===== config.mk =====
export PLATFORM = ihp-sg13g2
export DESIGN_NAME = matrix_vec_loader
export DESIGN_NICKNAME = d
export VERILOG_FILES = /design/src/rtl/matrix_vec_loader.sv
export SDC_FILE = /design/constraint.sdc
export NUM_CORES = 1
export LEC_CHECK = 0
export BUFFER_PORTS_ARGS = -buffer_cell sg13g2_buf_2
export CAP_MARGIN = 20
export CORE_MARGIN = 20
export CORE_UTILIZATION = 54
export DETAILED_ROUTE_END_ITERATION = 7
export PLACE_DENSITY_LB_ADDON = 0.3
export SLEW_MARGIN = 5
export SYNTH_ARGS = -nofsm -noshare
export SYNTH_HDL_FRONTEND = slang
export SYNTH_SLANG_ARGS = --single-unit
export TNS_END_PERCENT = 50

===== constraint.sdc =====
create_clock -name clk -period 1.29 [get_ports clk]
set_input_delay 0.1935 -clock clk [delete_from_list [all_inputs] [get_ports clk]]
set_output_delay 0.1935 -clock clk [all_outputs]
set_load 0.005 [all_outputs]

===== src/rtl/matrix_vec_loader.sv =====
// matrix_vec_loader: assembles a serial GF(2) frame (N x N matrix followed by
// an N-element vector) onto mat_o/vec_o for an external combinational
// multiplier. It then captures the returned product, checks it against an
// internally computed product, and holds the result under valid/ready
// handshaking.
module matrix_vec_loader #(
  parameter int N = 3
) (
  input  logic             clk,
  input  logic             rst_n,
  input  logic             in_valid,
  output logic             in_ready,
  input  logic             in_bit,
  output logic [N*N-1:0]   mat_o,
  output logic [N-1:0]     vec_o,
  input  logic [N-1:0]     u_i,
  output logic             out_valid,
  input  logic             out_ready,
  output logic [N-1:0]     out_u,
  output logic             out_err
);

  localparam int TOT = N*N + N;
  localparam int CW  = (TOT > 1) ? $clog2(TOT) : 1;

  typedef enum logic [1:0] {
    LOAD = 2'd0,
    EVAL = 2'd1,
    OUT  = 2'd2
  } state_t;

  state_t          state_q, state_d;
  logic [CW-1:0]   cnt_q, cnt_d;
  logic [N*N-1:0]  mat_q, mat_d;
  logic [N-1:0]    vec_q, vec_d;
  logic [N-1:0]    out_u_q, out_u_d;
  logic            out_err_q, out_err_d;
  logic            in_ready_q, in_ready_d;
  logic            out_valid_q, out_valid_d;
  logic [N-1:0]    prod;

  assign mat_o     = mat_q;
  assign vec_o     = vec_q;
  assign out_u     = out_u_q;
  assign out_err   = out_err_q;
  assign in_ready  = in_ready_q;
  assign out_valid = out_valid_q;

  // Reference GF(2) product of the held matrix and vector, used to audit u_i
  always_comb begin
    prod = '0;
    for (int i = 0; i < N; i++) begin
      for (int j = 0; j < N; j++) begin
        prod[i] = prod[i] ^ (mat_q[i*N+j] & vec_q[j]);
      end
    end
  end

  // Next-state logic: serial load, one evaluation cycle, then hold the result until consumed
  always_comb begin
    state_d     = state_q;
    cnt_d       = cnt_q;
    mat_d       = mat_q;
    vec_d       = vec_q;
    out_u_d     = out_u_q;
    out_err_d   = out_err_q;
    in_ready_d  = in_ready_q;
    out_valid_d = out_valid_q;
    case (state_q)
      LOAD: begin
        if (in_valid) begin
          for (int k = 0; k < N*N; k++) begin
            if (cnt_q == CW'(k)) mat_d[k] = in_bit;
          end
          for (int k = 0; k < N; k++) begin
            if (cnt_q == CW'(N*N + k)) vec_d[k] = in_bit;
          end
          if (cnt_q == CW'(TOT - 1)) begin
            cnt_d      = '0;
            state_d    = EVAL;
            in_ready_d = 1'b0;
          end else begin
            cnt_d = cnt_q + 1'b1;
          end
        end
      end
      EVAL: begin
        // mat_o/vec_o have been stable for a full cycle, so u_i has settled
        out_u_d     = u_i;
        out_err_d   = (u_i != prod);
        state_d     = OUT;
        out_valid_d = 1'b1;
      end
      OUT: begin
        if (out_ready) begin
          state_d     = LOAD;
          out_valid_d = 1'b0;
          in_ready_d  = 1'b1;
        end
      end
      default: begin
        state_d     = LOAD;
        cnt_d       = '0;
        in_ready_d  = 1'b1;
        out_valid_d = 1'b0;
      end
    endcase
  end

  // State and datapath registers; reset returns to an empty LOAD with no pending result
  always_ff @(posedge clk or negedge rst_n) begin
    if (!rst_n) begin
      state_q     <= LOAD;
      cnt_q       <= '0;
      mat_q       <= '0;
      vec_q       <= '0;
      out_u_q     <= '0;
      out_err_q   <= 1'b0;
      in_ready_q  <= 1'b1;
      out_valid_q <= 1'b0;
    end else begin
      state_q     <= state_d;
      cnt_q       <= cnt_d;
      mat_q       <= mat_d;
      vec_q       <= vec_d;
      out_u_q     <= out_u_d;
      out_err_q   <= out_err_d;
      in_ready_q  <= in_ready_d;
      out_valid_q <= out_valid_d;
    end
  end

endmodule


==> impl_metrics.json, run 1 <==
{
  "outcome": "complete, no violations",
  "dr_total_vias": 892,
  "layout_setup_ws_ns": 0.277,
  "dr.first_iter.drc_count": 63,
  "clock_latency_ns": 0.19,
  "diodes": 0,
  "clkTransAtPathRegs_ns": 0.07,
  "netSwitchingFraction_pct": 24.6,
  "period_needed_ns": 1.01,
  "cp.required_ns": 1.37,
  "htree_levels": 2,
  "yosysSeqAreaShare_pct": 53.6,
  "cp.arrival_ns": 1.09,
  "cts_made_buffers": 5,
  "grt_first_pass_wirelength_mm": 6.23,
  "r2r_end": "mat_o[5]",
  "utilization_pct": 64.4,
  "firstDrtPassIters": 4,
  "min_from": "out_ready",
  "cp-startpoint": "state_q[1]",
  "via_per_inst": 5.95,
  "initial_core_util_pct": 57.2,
  "syn-num-nets": 125,
  "io_buffers": 25,
  "drc": 0,
  "clkPwrFrac_pct": 8.4,
  "finalMaxSlewViolations": 0,
  "r2r_start": "state_q[1]",
  "switchingPower_uw": 645,
  "io_pins": 26,
  "cts_num_sinks": 24,
  "taps": 0,
  "rrSetupSlack_ns": 0.28,
  "post-place-ws_ns": 0.287,
  "path_cells": "buf_1 -> nor3_1 -> nand2_1 -> nor2b_1 -> mux2_1",
  "tritoncts": "done",
  "synth.avg_cell_area_sq_um": 18.7,
  "syn_area_sq_um": 2190,
  "postCtsSetupBuffers": 0,
  "wl_per_cell_um": 25.1,
  "intPower_mw": 1.98,
  "hold_viol_final": 0,
  "clock_path_buffers": 2,
  "grt_pass1_vias": 967,
  "synth_seq_cells": 24,
  "cts_resized": 0,
  "p_leak_nw": 99.3,
  "worstHoldEndpoint": "state_q[1]",
  "grtUsageTotal_pct": 5.38,
  "multi_input_area_sq_um": 949,
  "design.core.area_sq_um": 3830,
  "critPathMaxStageDelay_ns": 0.23,
  "fp.dieH_um": 104,
  "start_kind": "flip-flop",
  "grt-ovfl-total": 0,
  "fanout_violations": 0,
  "hold_class": "primary input to flip-flop",
  "wl_mm": 3.77,
  "cts_hold_buffers": 0,
  "powerDensity_nw_per_um2": 1060,
  "min_period_over_period_pct": 78.5,
  "finalWeightedCongestion": 0.492,
  "ys_warn_count": 1,
  "regArea_sq_um": 1180,
  "endpoint_kind": "flip-flop",
  "grt_max_degree": 9,
  "max_freq_ghz": 0.987,
  "slowest_stage": "dfrbpq_1",
  "path_class": "flip-flop to flip-flop",
  "synthDistinctLibCells": 24,
  "tns_ns": 0,
  "ant_nets": 0,
  "fp.dieArea_sq_um": 10800,
  "row_count": 16,
  "fillers": 190,
  "antenna_found_initial": 0,
  "syn_to_final_growth_pct": 12.6,
  "relSlewSlack_pct": 91.2,
  "setup_viol": 0,
  "layout-drive-gt1-share_pct": 23.3,
  "ir_drop_uv": 3510,
  "cts_root_buffer": "buf_2",
  "power_frac_comb_pct": 29.1,
  "seq_power_share_pct": 62.5,
  "fin_skew_ns": 0.00535,
  "syn_inst": 117,
  "num-nets-final": 160,
  "drv_cap": 0,
  "tightest_slew_ns": 0.222,
  "dpl.hpwl_mm": 3.07,
  "grt_setup_unrepaired": "no",
  "critical_path_peak_fanout": 7,
  "dieWidth_um": 104,
  "holdPathStages": 4,
  "worstRegToRegCells": 5
}
-- per-layer routing --
layer	wire [um]	vias to the layer above	global-route usage (%)
Metal3	1590	13	7.97
Metal1	-	474	-
Metal4	82	0	0
Metal2	2090	405	14.4
Metal5	0	-	0
-- state kept, by name (all words and copies together), names as in the netlist --
name / count
out_u: 3
cnt_q: 4
state_q: 2
out_err: 1
vec_o: 3
out_valid: 1
in_ready: 1
mat_o: 9
-- power by group through the flow --
| stage | Sequential (mW) | Combinational [mW] | Clock, mW |
|---|---|---|---|
| 6_report | 1.64 | 0.763 | 0.221 |
| 5_1_grt | 1.67 | 0.849 | 0.254 |
| 4_1_cts | 1.64 | 0.778 | 0.226 |
| 3_5_place_dp | 1.66 | 0.773 | 0 |
| 3_3_place_gp | 1.64 | 0.753 | 0 |
| 2_1_floorplan | 1.61 | 0.476 | 0 |
-- synthesized netlist by cell type, drive strengths merged --
library cell,instances,area (sq um)
and3,1,12.7
mux2,15,272
buf,4,47.2
a22oi,2,21.7
nor2,6,43.5
nor3,3,34.5
nor4,2,21.8
inv,4,21.8
xnor2,3,43.5
nor2b,10,98.0
dfrbpq,24,1180
nand2b,3,27.2
and2,1,9.07
xor2,6,87.1
o21ai,7,63.5
nand3b,2,25.4
a21oi,3,27.2
a21o,1,12.7
nand2,20,149
-- cells by family after synthesis --
kind of cell / count (synthesis) / share of synthesized area [%]
muxes: 15 / 12.4
AOI/OAI and AO/OA: 13 / 5.70
buffers and inverters: 8 / 3.14
and+or+nand+nor: 48 / 19.2
DFF: 24 / 53.6
xor gates and xnor gates: 9 / 5.96
-- critical path: cells and delay by family (launching register included) --
family / cells / cell delay (ns)
and+or+nand+nor: 3 / 0.35
buffers and inverters: 1 / 0.15
muxes: 1 / 0.17
DFF: 1 / 0.23
-- layout make-up --
| cell class | instances | area share, % |
|---|---|---|
| clock buffers | 5 | 1.84 |
| inverters | 4 | 0.882 |
| multi-input cells | 85 | 38.4 |
| flip-flops and latches | 24 | 47.6 |
| repair buffers | 32 | 11.2 |
-- placed cells by master (no fill, tap or decap) --
| cell | synthesis | layout |
|---|---|---|
| a21o_1 | 1 | 1 |
| a21oi_1 | 3 | 3 |
| a22oi_1 | 2 | 2 |
| and2_1 | 1 | 1 |
| and3_2 | 1 | 1 |
| buf_1 | 2 | 7 |
| buf_2 | 1 | 30 |
| dfrbpq_1 | 24 | 24 |
| inv_1 | 4 | 4 |
| mux2_1 | 15 | 15 |
| nand2_1 | 19 | 19 |
| nand2_2 | 1 | 1 |
| nand2b_1 | 3 | 3 |
| nand3b_1 | 2 | 2 |
| nor2_1 | 6 | 6 |
| nor2b_1 | 8 | 8 |
| nor2b_2 | 2 | 2 |
| nor3_1 | 2 | 2 |
| nor3_2 | 1 | 1 |
| nor4_1 | 2 | 2 |
| o21ai_1 | 7 | 7 |
| xnor2_1 | 3 | 3 |
| xor2_1 | 6 | 6 |
-- per-stage QoR --
stage | area [sq um] | hold WS [ns] | power (mW) | instances
floorplan | 2190 | 0.278 | 2.08 | 117
CTS | 2470 | 0.196 | 2.64 | 150
finish | 2470 | 0.198 | 2.62 | 150
detailed placement | 2420 | 0.296 | 2.43 | 145
global placement | 2420 | 0.283 | 2.39 | 145
global route | 2470 | 0.182 | 2.77 | 150
-- worst max path at each step --
stage / to / cells past startpoint
floorplan: vec_o[2] / 5
global placement: mat_o[4] / 6
detailed placement: mat_o[5] / 6
CTS: mat_o[5] / 5
global route: mat_o[7] / 5
finish: mat_o[5] / 5
(Power assumes the default switching activity.)
==> inputs of run 2 (changes only) <==
==> constraint.sdc (replaced) <==
create_clock -name clk -period 1 [get_ports clk]
set_input_delay 0.15 -clock clk [delete_from_list [all_inputs] [get_ports clk]]
set_output_delay 0.15 -clock clk [all_outputs]
set_load 0.005 [all_outputs]
==> run 2 against run 1 <==
Compared with the run above:
- fmax increased by 5.8%
- wire length decreased by 3.7%
- non-clock buffer count increased by 4
- clock-buffer cell count unchanged
- critical path depth unchanged
- highest routed layer unchanged
- die area unchanged
- clock skew decreased by 0.0021 ns
==> impl_metrics.json, run 2 (synthesis results as in run 1) <==
{
  "taps": 0,
  "grt_use_metal3_pct": 7.91,
  "netSwitchingFraction_pct": 24.4,
  "grt_pass1_vias": 957,
  "critPathMaxStageDelay_ns": 0.23,
  "total_power_mw": 3.40,
  "dr_total_vias": 908,
  "fin_skew_ns": 0.00329,
  "dieWidth_um": 104,
  "dpl.hpwl_mm": 3.01,
  "grt_first_pass_wirelength_mm": 5.90,
  "syn_to_final_growth_pct": 14.4,
  "finalWeightedCongestion": 0.492,
  "hold_class": "primary input to flip-flop",
  "ir_drop_uv": 8350,
  "finalMaxSlewViolations": 0,
  "clock_path_buffers": 2,
  "final_common_cell": "buf_2",
  "power_frac_comb_pct": 30.1,
  "grt_use_metal4_pct": 0,
  "antenna_found_initial": 0,
  "start_kind": "flip-flop",
  "period_needed_ns": 0.958,
  "largest_reg_flops": 9,
  "placedCellCount": 149,
  "grtUsageTotal_pct": 5.11,
  "r2r_end": "cnt_q[2]",
  "layout-drive-gt1-share_pct": 26.0,
  "hold_viol_final": 0,
  "cts_num_sinks": 24,
  "drv_cap": 0,
  "wl_per_cell_um": 23.5,
  "htree_levels": 2,
  "cp.required_ns": 1.06,
  "worstRegToRegCells": 5,
  "switchingPower_uw": 830,
  "hold_ws_ns": 0.158,
  "grt_setup_unrepaired": "no",
  "grt-ovfl-total": 0,
  "firstDrtPassIters": 4,
  "slowest_stage": "dfrbpq_1",
  "clkPwrFrac_pct": 8.3,
  "tns_ns": 0,
  "path_cells": "buf_2 -> buf_2 -> nor4_1 -> a21oi_1 -> o21ai_1",
  "io_pins": 26,
  "top_usage_layer": "Metal2",
  "cp_common_cell": "buf_2",
  "diodes": 0,
  "cts_root_buffer": "buf_2",
  "wl_mm": 3.63,
  "tritoncts": "done",
  "critical_path_peak_fanout": 8,
  "powerDensity_nw_per_um2": 1360,
  "setup_viol": 0,
  "num-nets-final": 164,
  "r2r_start": "state_q[0]",
  "final-instance-count-excl-fill": 154,
  "max_freq_ghz": 1.04,
  "min_period_over_period_pct": 95.8,
  "tightest_slew_ns": 0.162,
  "relSlewSlack_pct": 93.5,
  "via_per_inst": 5.90,
  "fp.dieH_um": 104,
  "initial_core_util_pct": 57.2,
  "intPower_mw": 2.57,
  "fillers": 180,
  "drc": 0,
  "io_buffers": 25,
  "outcome": "complete, no violations",
  "dr.first_iter.drc_count": 50,
  "mostFrequentLayoutCells": "buf_2 (34), dfrbpq_1 (24), nand2_1 (19)",
  "cts_made_buffers": 5,
  "postCtsSetupBuffers": 0,
  "cts_hold_buffers": 0,
  "row_count": 16,
  "endpoint_kind": "flip-flop",
  "p_leak_nw": 99.0,
  "fp.dieArea_sq_um": 10800,
  "seq_power_share_pct": 61.7,
  "clock_latency_ns": 0.20,
  "ant_nets": 0,
  "path_class": "flip-flop to flip-flop",
  "utilization_pct": 65.5,
  "clkTransAtPathRegs_ns": 0.06,
  "fanout_violations": 0,
  "cp.arrival_ns": 1.02,
  "critPathCapture": "cnt_q[2]",
  "rrSetupSlack_ns": 0.04,
  "design.core.area_sq_um": 3830,
  "use_metal2_pct": 13.2,
  "cp-startpoint": "state_q[0]",
  "grt_max_degree": 9
}
## run 2: critical path: cells and delay by family (launching register included)
family                 cells  cell delay [ns]
DFF                        1             0.23
AOI/OAI and AO/OA          2             0.19
and+or+nand+nor            1             0.17
buffers and inverters      2             0.24
## run 2: cell type report
class	count	area (sq um)	area share, %
Timing Repair Buffer	36	314	12.5
Sequential cell	24	1180	46.9
Clock buffer	5	45.4	1.81
Multi-Input combinational cell	85	953	38.0
Inverter	4	21.8	0.868
## run 2: layer usage
layer	part of all wire [%]	up-vias	routed length, um
Metal1	-	484	-
Metal2	53	404	1920
Metal3	44	20	1590
Metal4	3.3	0	118
Metal5	0	-	0
## run 2: metrics by stage
step                      setup slack [ns]  area [sq um]
final                               0.0421          2510
after CTS                           0.0266          2500
after global routing               0.00604          2510
after global placement               0.101          2460
after floorplan                     0.0976          2190
after detailed placement            0.0203          2460
## run 2: worst min path at each step
stage,from,end,depth (start not counted)
finish,u_i[1],out_u[1],2
global route,u_i[1],out_u[1],2
CTS,u_i[1],out_u[1],2
detailed placement,out_err,out_err,2
global placement,out_err,out_err,2
floorplan,rst_n,cnt_q[0],0
## run 2: power groups by stage
stage / Combinational (mW) / Sequential [mW] / Clock [mW]
2_1_floorplan: 0.615 / 2.08 / 0
3_3_place_gp: 1.00 / 2.11 / 0
3_5_place_dp: 1.03 / 2.12 / 0
4_1_cts: 1.03 / 2.10 / 0.289
5_1_grt: 1.13 / 2.14 / 0.323
6_report: 1.02 / 2.10 / 0.281
## run 2: what timing repair did
item,CTS,global route
endpoints found under the hold margin,0,0
resized for setup,1,2
pin swaps,0,0
endpoints found under the setup margin,1,2
==> inputs of run 3 (changes only) <==
--- a/config.mk
+++ b/config.mk
@@ -7,10 +7,11 @@
 export LEC_CHECK = 0
 export BUFFER_PORTS_ARGS = -buffer_cell sg13g2_buf_2
 export CAP_MARGIN = 20
+export CORE_ASPECT_RATIO = 0.75
 export CORE_MARGIN = 20
-export CORE_UTILIZATION = 54
+export CORE_UTILIZATION = 33
 export DETAILED_ROUTE_END_ITERATION = 7
-export PLACE_DENSITY_LB_ADDON = 0.3
+export PLACE_DENSITY_LB_ADDON = 0.2
 export SLEW_MARGIN = 5
 export SYNTH_ARGS = -nofsm -noshare
 export SYNTH_HDL_FRONTEND = slang
==> constraint.sdc (replaced) <==
create_clock -name clk -period 1 [get_ports clk]
set_input_delay 0.05 -clock clk [delete_from_list [all_inputs] [get_ports clk]]
set_output_delay 0.05 -clock clk [all_outputs]
set_load 0.005 [all_outputs]
==> run 3 against run 2 <==
Compared with the run above:
- power increased by 3.4%
- cell count increased by 2.6%
- sequential share of layout area decreased by 0.92 points
- non-clock buffer count increased by 4
- largest power group unchanged
- die area increased by 38%
- critical path depth decreased by 1
- via count decreased by 1.2%
- critical endpoint is now vec_o[2]
- sequential power about the same
- highest routed layer is now Metal3
==> impl_metrics.json, run 3 (synthesis results as in run 1) <==
{
  "dieWidth_um": 134,
  "clock_path_buffers": 2,
  "tns_ns": 0,
  "regArea_sq_um": 1180,
  "design.core.area_sq_um": 6010,
  "io_buffers": 25,
  "period_needed_ns": 0.914,
  "drv_cap": 0,
  "hold_class": "primary input to flip-flop",
  "io_pins": 26,
  "finalMaxSlewViolations": 0,
  "finalWeightedCongestion": 0.474,
  "worstHoldEndpoint": "out_u[1]",
  "powerDensity_nw_per_um2": 1370,
  "wirelength_metal2_mm": 2.10,
  "fanout_violations": 0,
  "wl_metal4_um": 0,
  "clkTransAtPathRegs_ns": 0.05,
  "drc": 0,
  "path_class": "flip-flop to flip-flop",
  "r2r_start": "state_q[1]",
  "min_period_over_period_pct": 91.4,
  "wl_per_cell_um": 25.3,
  "post-place-ws_ns": 0.0561,
  "r2r_end": "vec_o[2]",
  "dr_total_vias": 897,
  "utilization_pct": 42.6,
  "wl_mm": 4.00,
  "max_freq_ghz": 1.09,
  "outcome": "complete, no violations",
  "fillers": 389,
  "fin_skew_ns": 0.00556,
  "rrSetupSlack_ns": 0.09,
  "metal3_length_mm": 1.90,
  "min_from": "u_i[1]",
  "ir_drop_uv": 8080,
  "final_common_cell": "buf_2",
  "antenna_found_initial": 0,
  "start_kind": "flip-flop",
  "p_leak_nw": 225,
  "worstRegToRegCells": 4,
  "crit_family": "simple AND/OR/NAND/NOR gates",
  "relSlewSlack_pct": 93.0,
  "dpl.hpwl_mm": 3.19,
  "syn_to_final_growth_pct": 16.9,
  "cts_made_buffers": 5,
  "row_count": 17,
  "cp.required_ns": 1.08,
  "critical_path_peak_fanout": 6,
  "initial_core_util_pct": 36.5,
  "multi_input_area_sq_um": 949,
  "grt_setup_unrepaired": "no",
  "layout_setup_ws_ns": 0.0864,
  "grt-ovfl-total": 0,
  "grt_max_degree": 9,
  "dr.first_iter.drc_count": 42,
  "grt_first_pass_wirelength_mm": 6.27,
  "cts_root_buffer": "buf_4",
  "diodes": 0,
  "holdPathStages": 2,
  "mostFrequentLayoutCells": "buf_2 (25), dfrbpq_1 (23), nand2_1 (19)",
  "path_cells": "nor3_2 -> and3_2 -> nor2b_2 -> mux2_1",
  "grt_pass1_vias": 987,
  "largest_reg_flops": 9,
  "cts_num_sinks": 24,
  "clock_latency_ns": 0.20,
  "fp.dieArea_sq_um": 14800,
  "grtUsageTotal_pct": 3.96,
  "setup_viol": 0,
  "fp.dieH_um": 111,
  "cp.arrival_ns": 0.99,
  "endpoint_kind": "flip-flop",
  "tritoncts": "done",
  "num-nets-final": 168,
  "layout-drive-gt1-share_pct": 23.4,
  "critPathMaxStageDelay_ns": 0.22,
  "via_per_inst": 5.68,
  "htree_levels": 2,
  "firstDrtPassIters": 3,
  "taps": 0,
  "hold_viol_final": 0,
  "critPathBufInv": 0,
  "cts_hold_buffers": 0,
  "tightest_slew_ns": 0.175,
  "slowest_stage": "dfrbpq_2",
  "ant_nets": 0
}
## run 3: changes by cell type in the layout (fill, tap and decap cells not counted)
cell      previous run  this run
buf_2               34        25
buf_4                0         6
dfrbpq_2             0         1
dfrbpq_1            24        23
nor2b_2              3         2
nor2b_1              7         8
buf_1                7        14
## run 3: timing repair
action / CTS / global route
setup buffers: 0 / 1
gates resized for setup: 0 / 1
setup endpoints to repair: 0 / 5
## run 3: where the power goes
part | internal, mW | switching [mW]
Sequential | 1.88 | 0.230
Combinational | 0.610 | 0.410
Clock | 0.185 | 0.208
## run 3: worst max-delay path by stage
stage / slack, ns / depth (start not counted) / start / endpoint
4_1_cts: 0.03 / 4 / state_q[1] / vec_o[2]
5_1_grt: 0.006 / 4 / state_q[1] / vec_o[2]
3_3_place_gp: 0.1 / 4 / state_q[1] / vec_o[2]
2_1_floorplan: 0.1 / 5 / state_q[0] / vec_o[2]
3_5_place_dp: 0.06 / 4 / state_q[1] / vec_o[2]
6_report: 0.09 / 4 / state_q[1] / vec_o[2]
## run 3: through the flow
step	instances	total power, mW	hold slack [ns]	cell area [sq um]
after global routing	158	3.72	0.0456	2560
after floorplan	117	2.69	0.147	2190
after detailed placement	152	3.17	0.260	2480
after CTS	157	3.56	0.0502	2550
after global placement	152	3.15	0.259	2480
final	158	3.52	0.0573	2560
## run 3: worst register-to-register path, delay by kind of cell (launching register included)
family        cells  stage delay (ns)
flops             1             0.22
simple gates      3             0.41
mux               1             0.16
## run 3: routing by layer
metal	part of all wire (%)	vias to the layer above	track usage (%)
Metal5	0	-	0
Metal4	0	0	0
Metal3	47	0	6.80
Metal2	53	401	9.29
Metal1	-	496	-
## run 3: final cells by class
type | instances | share of cell area (%)
repair buffers | 40 | 13.4
flip-flops and latches | 24 | 45.9
multi-input cells | 85 | 37.0
inverters | 4 | 0.849
clock buffers | 5 | 2.83
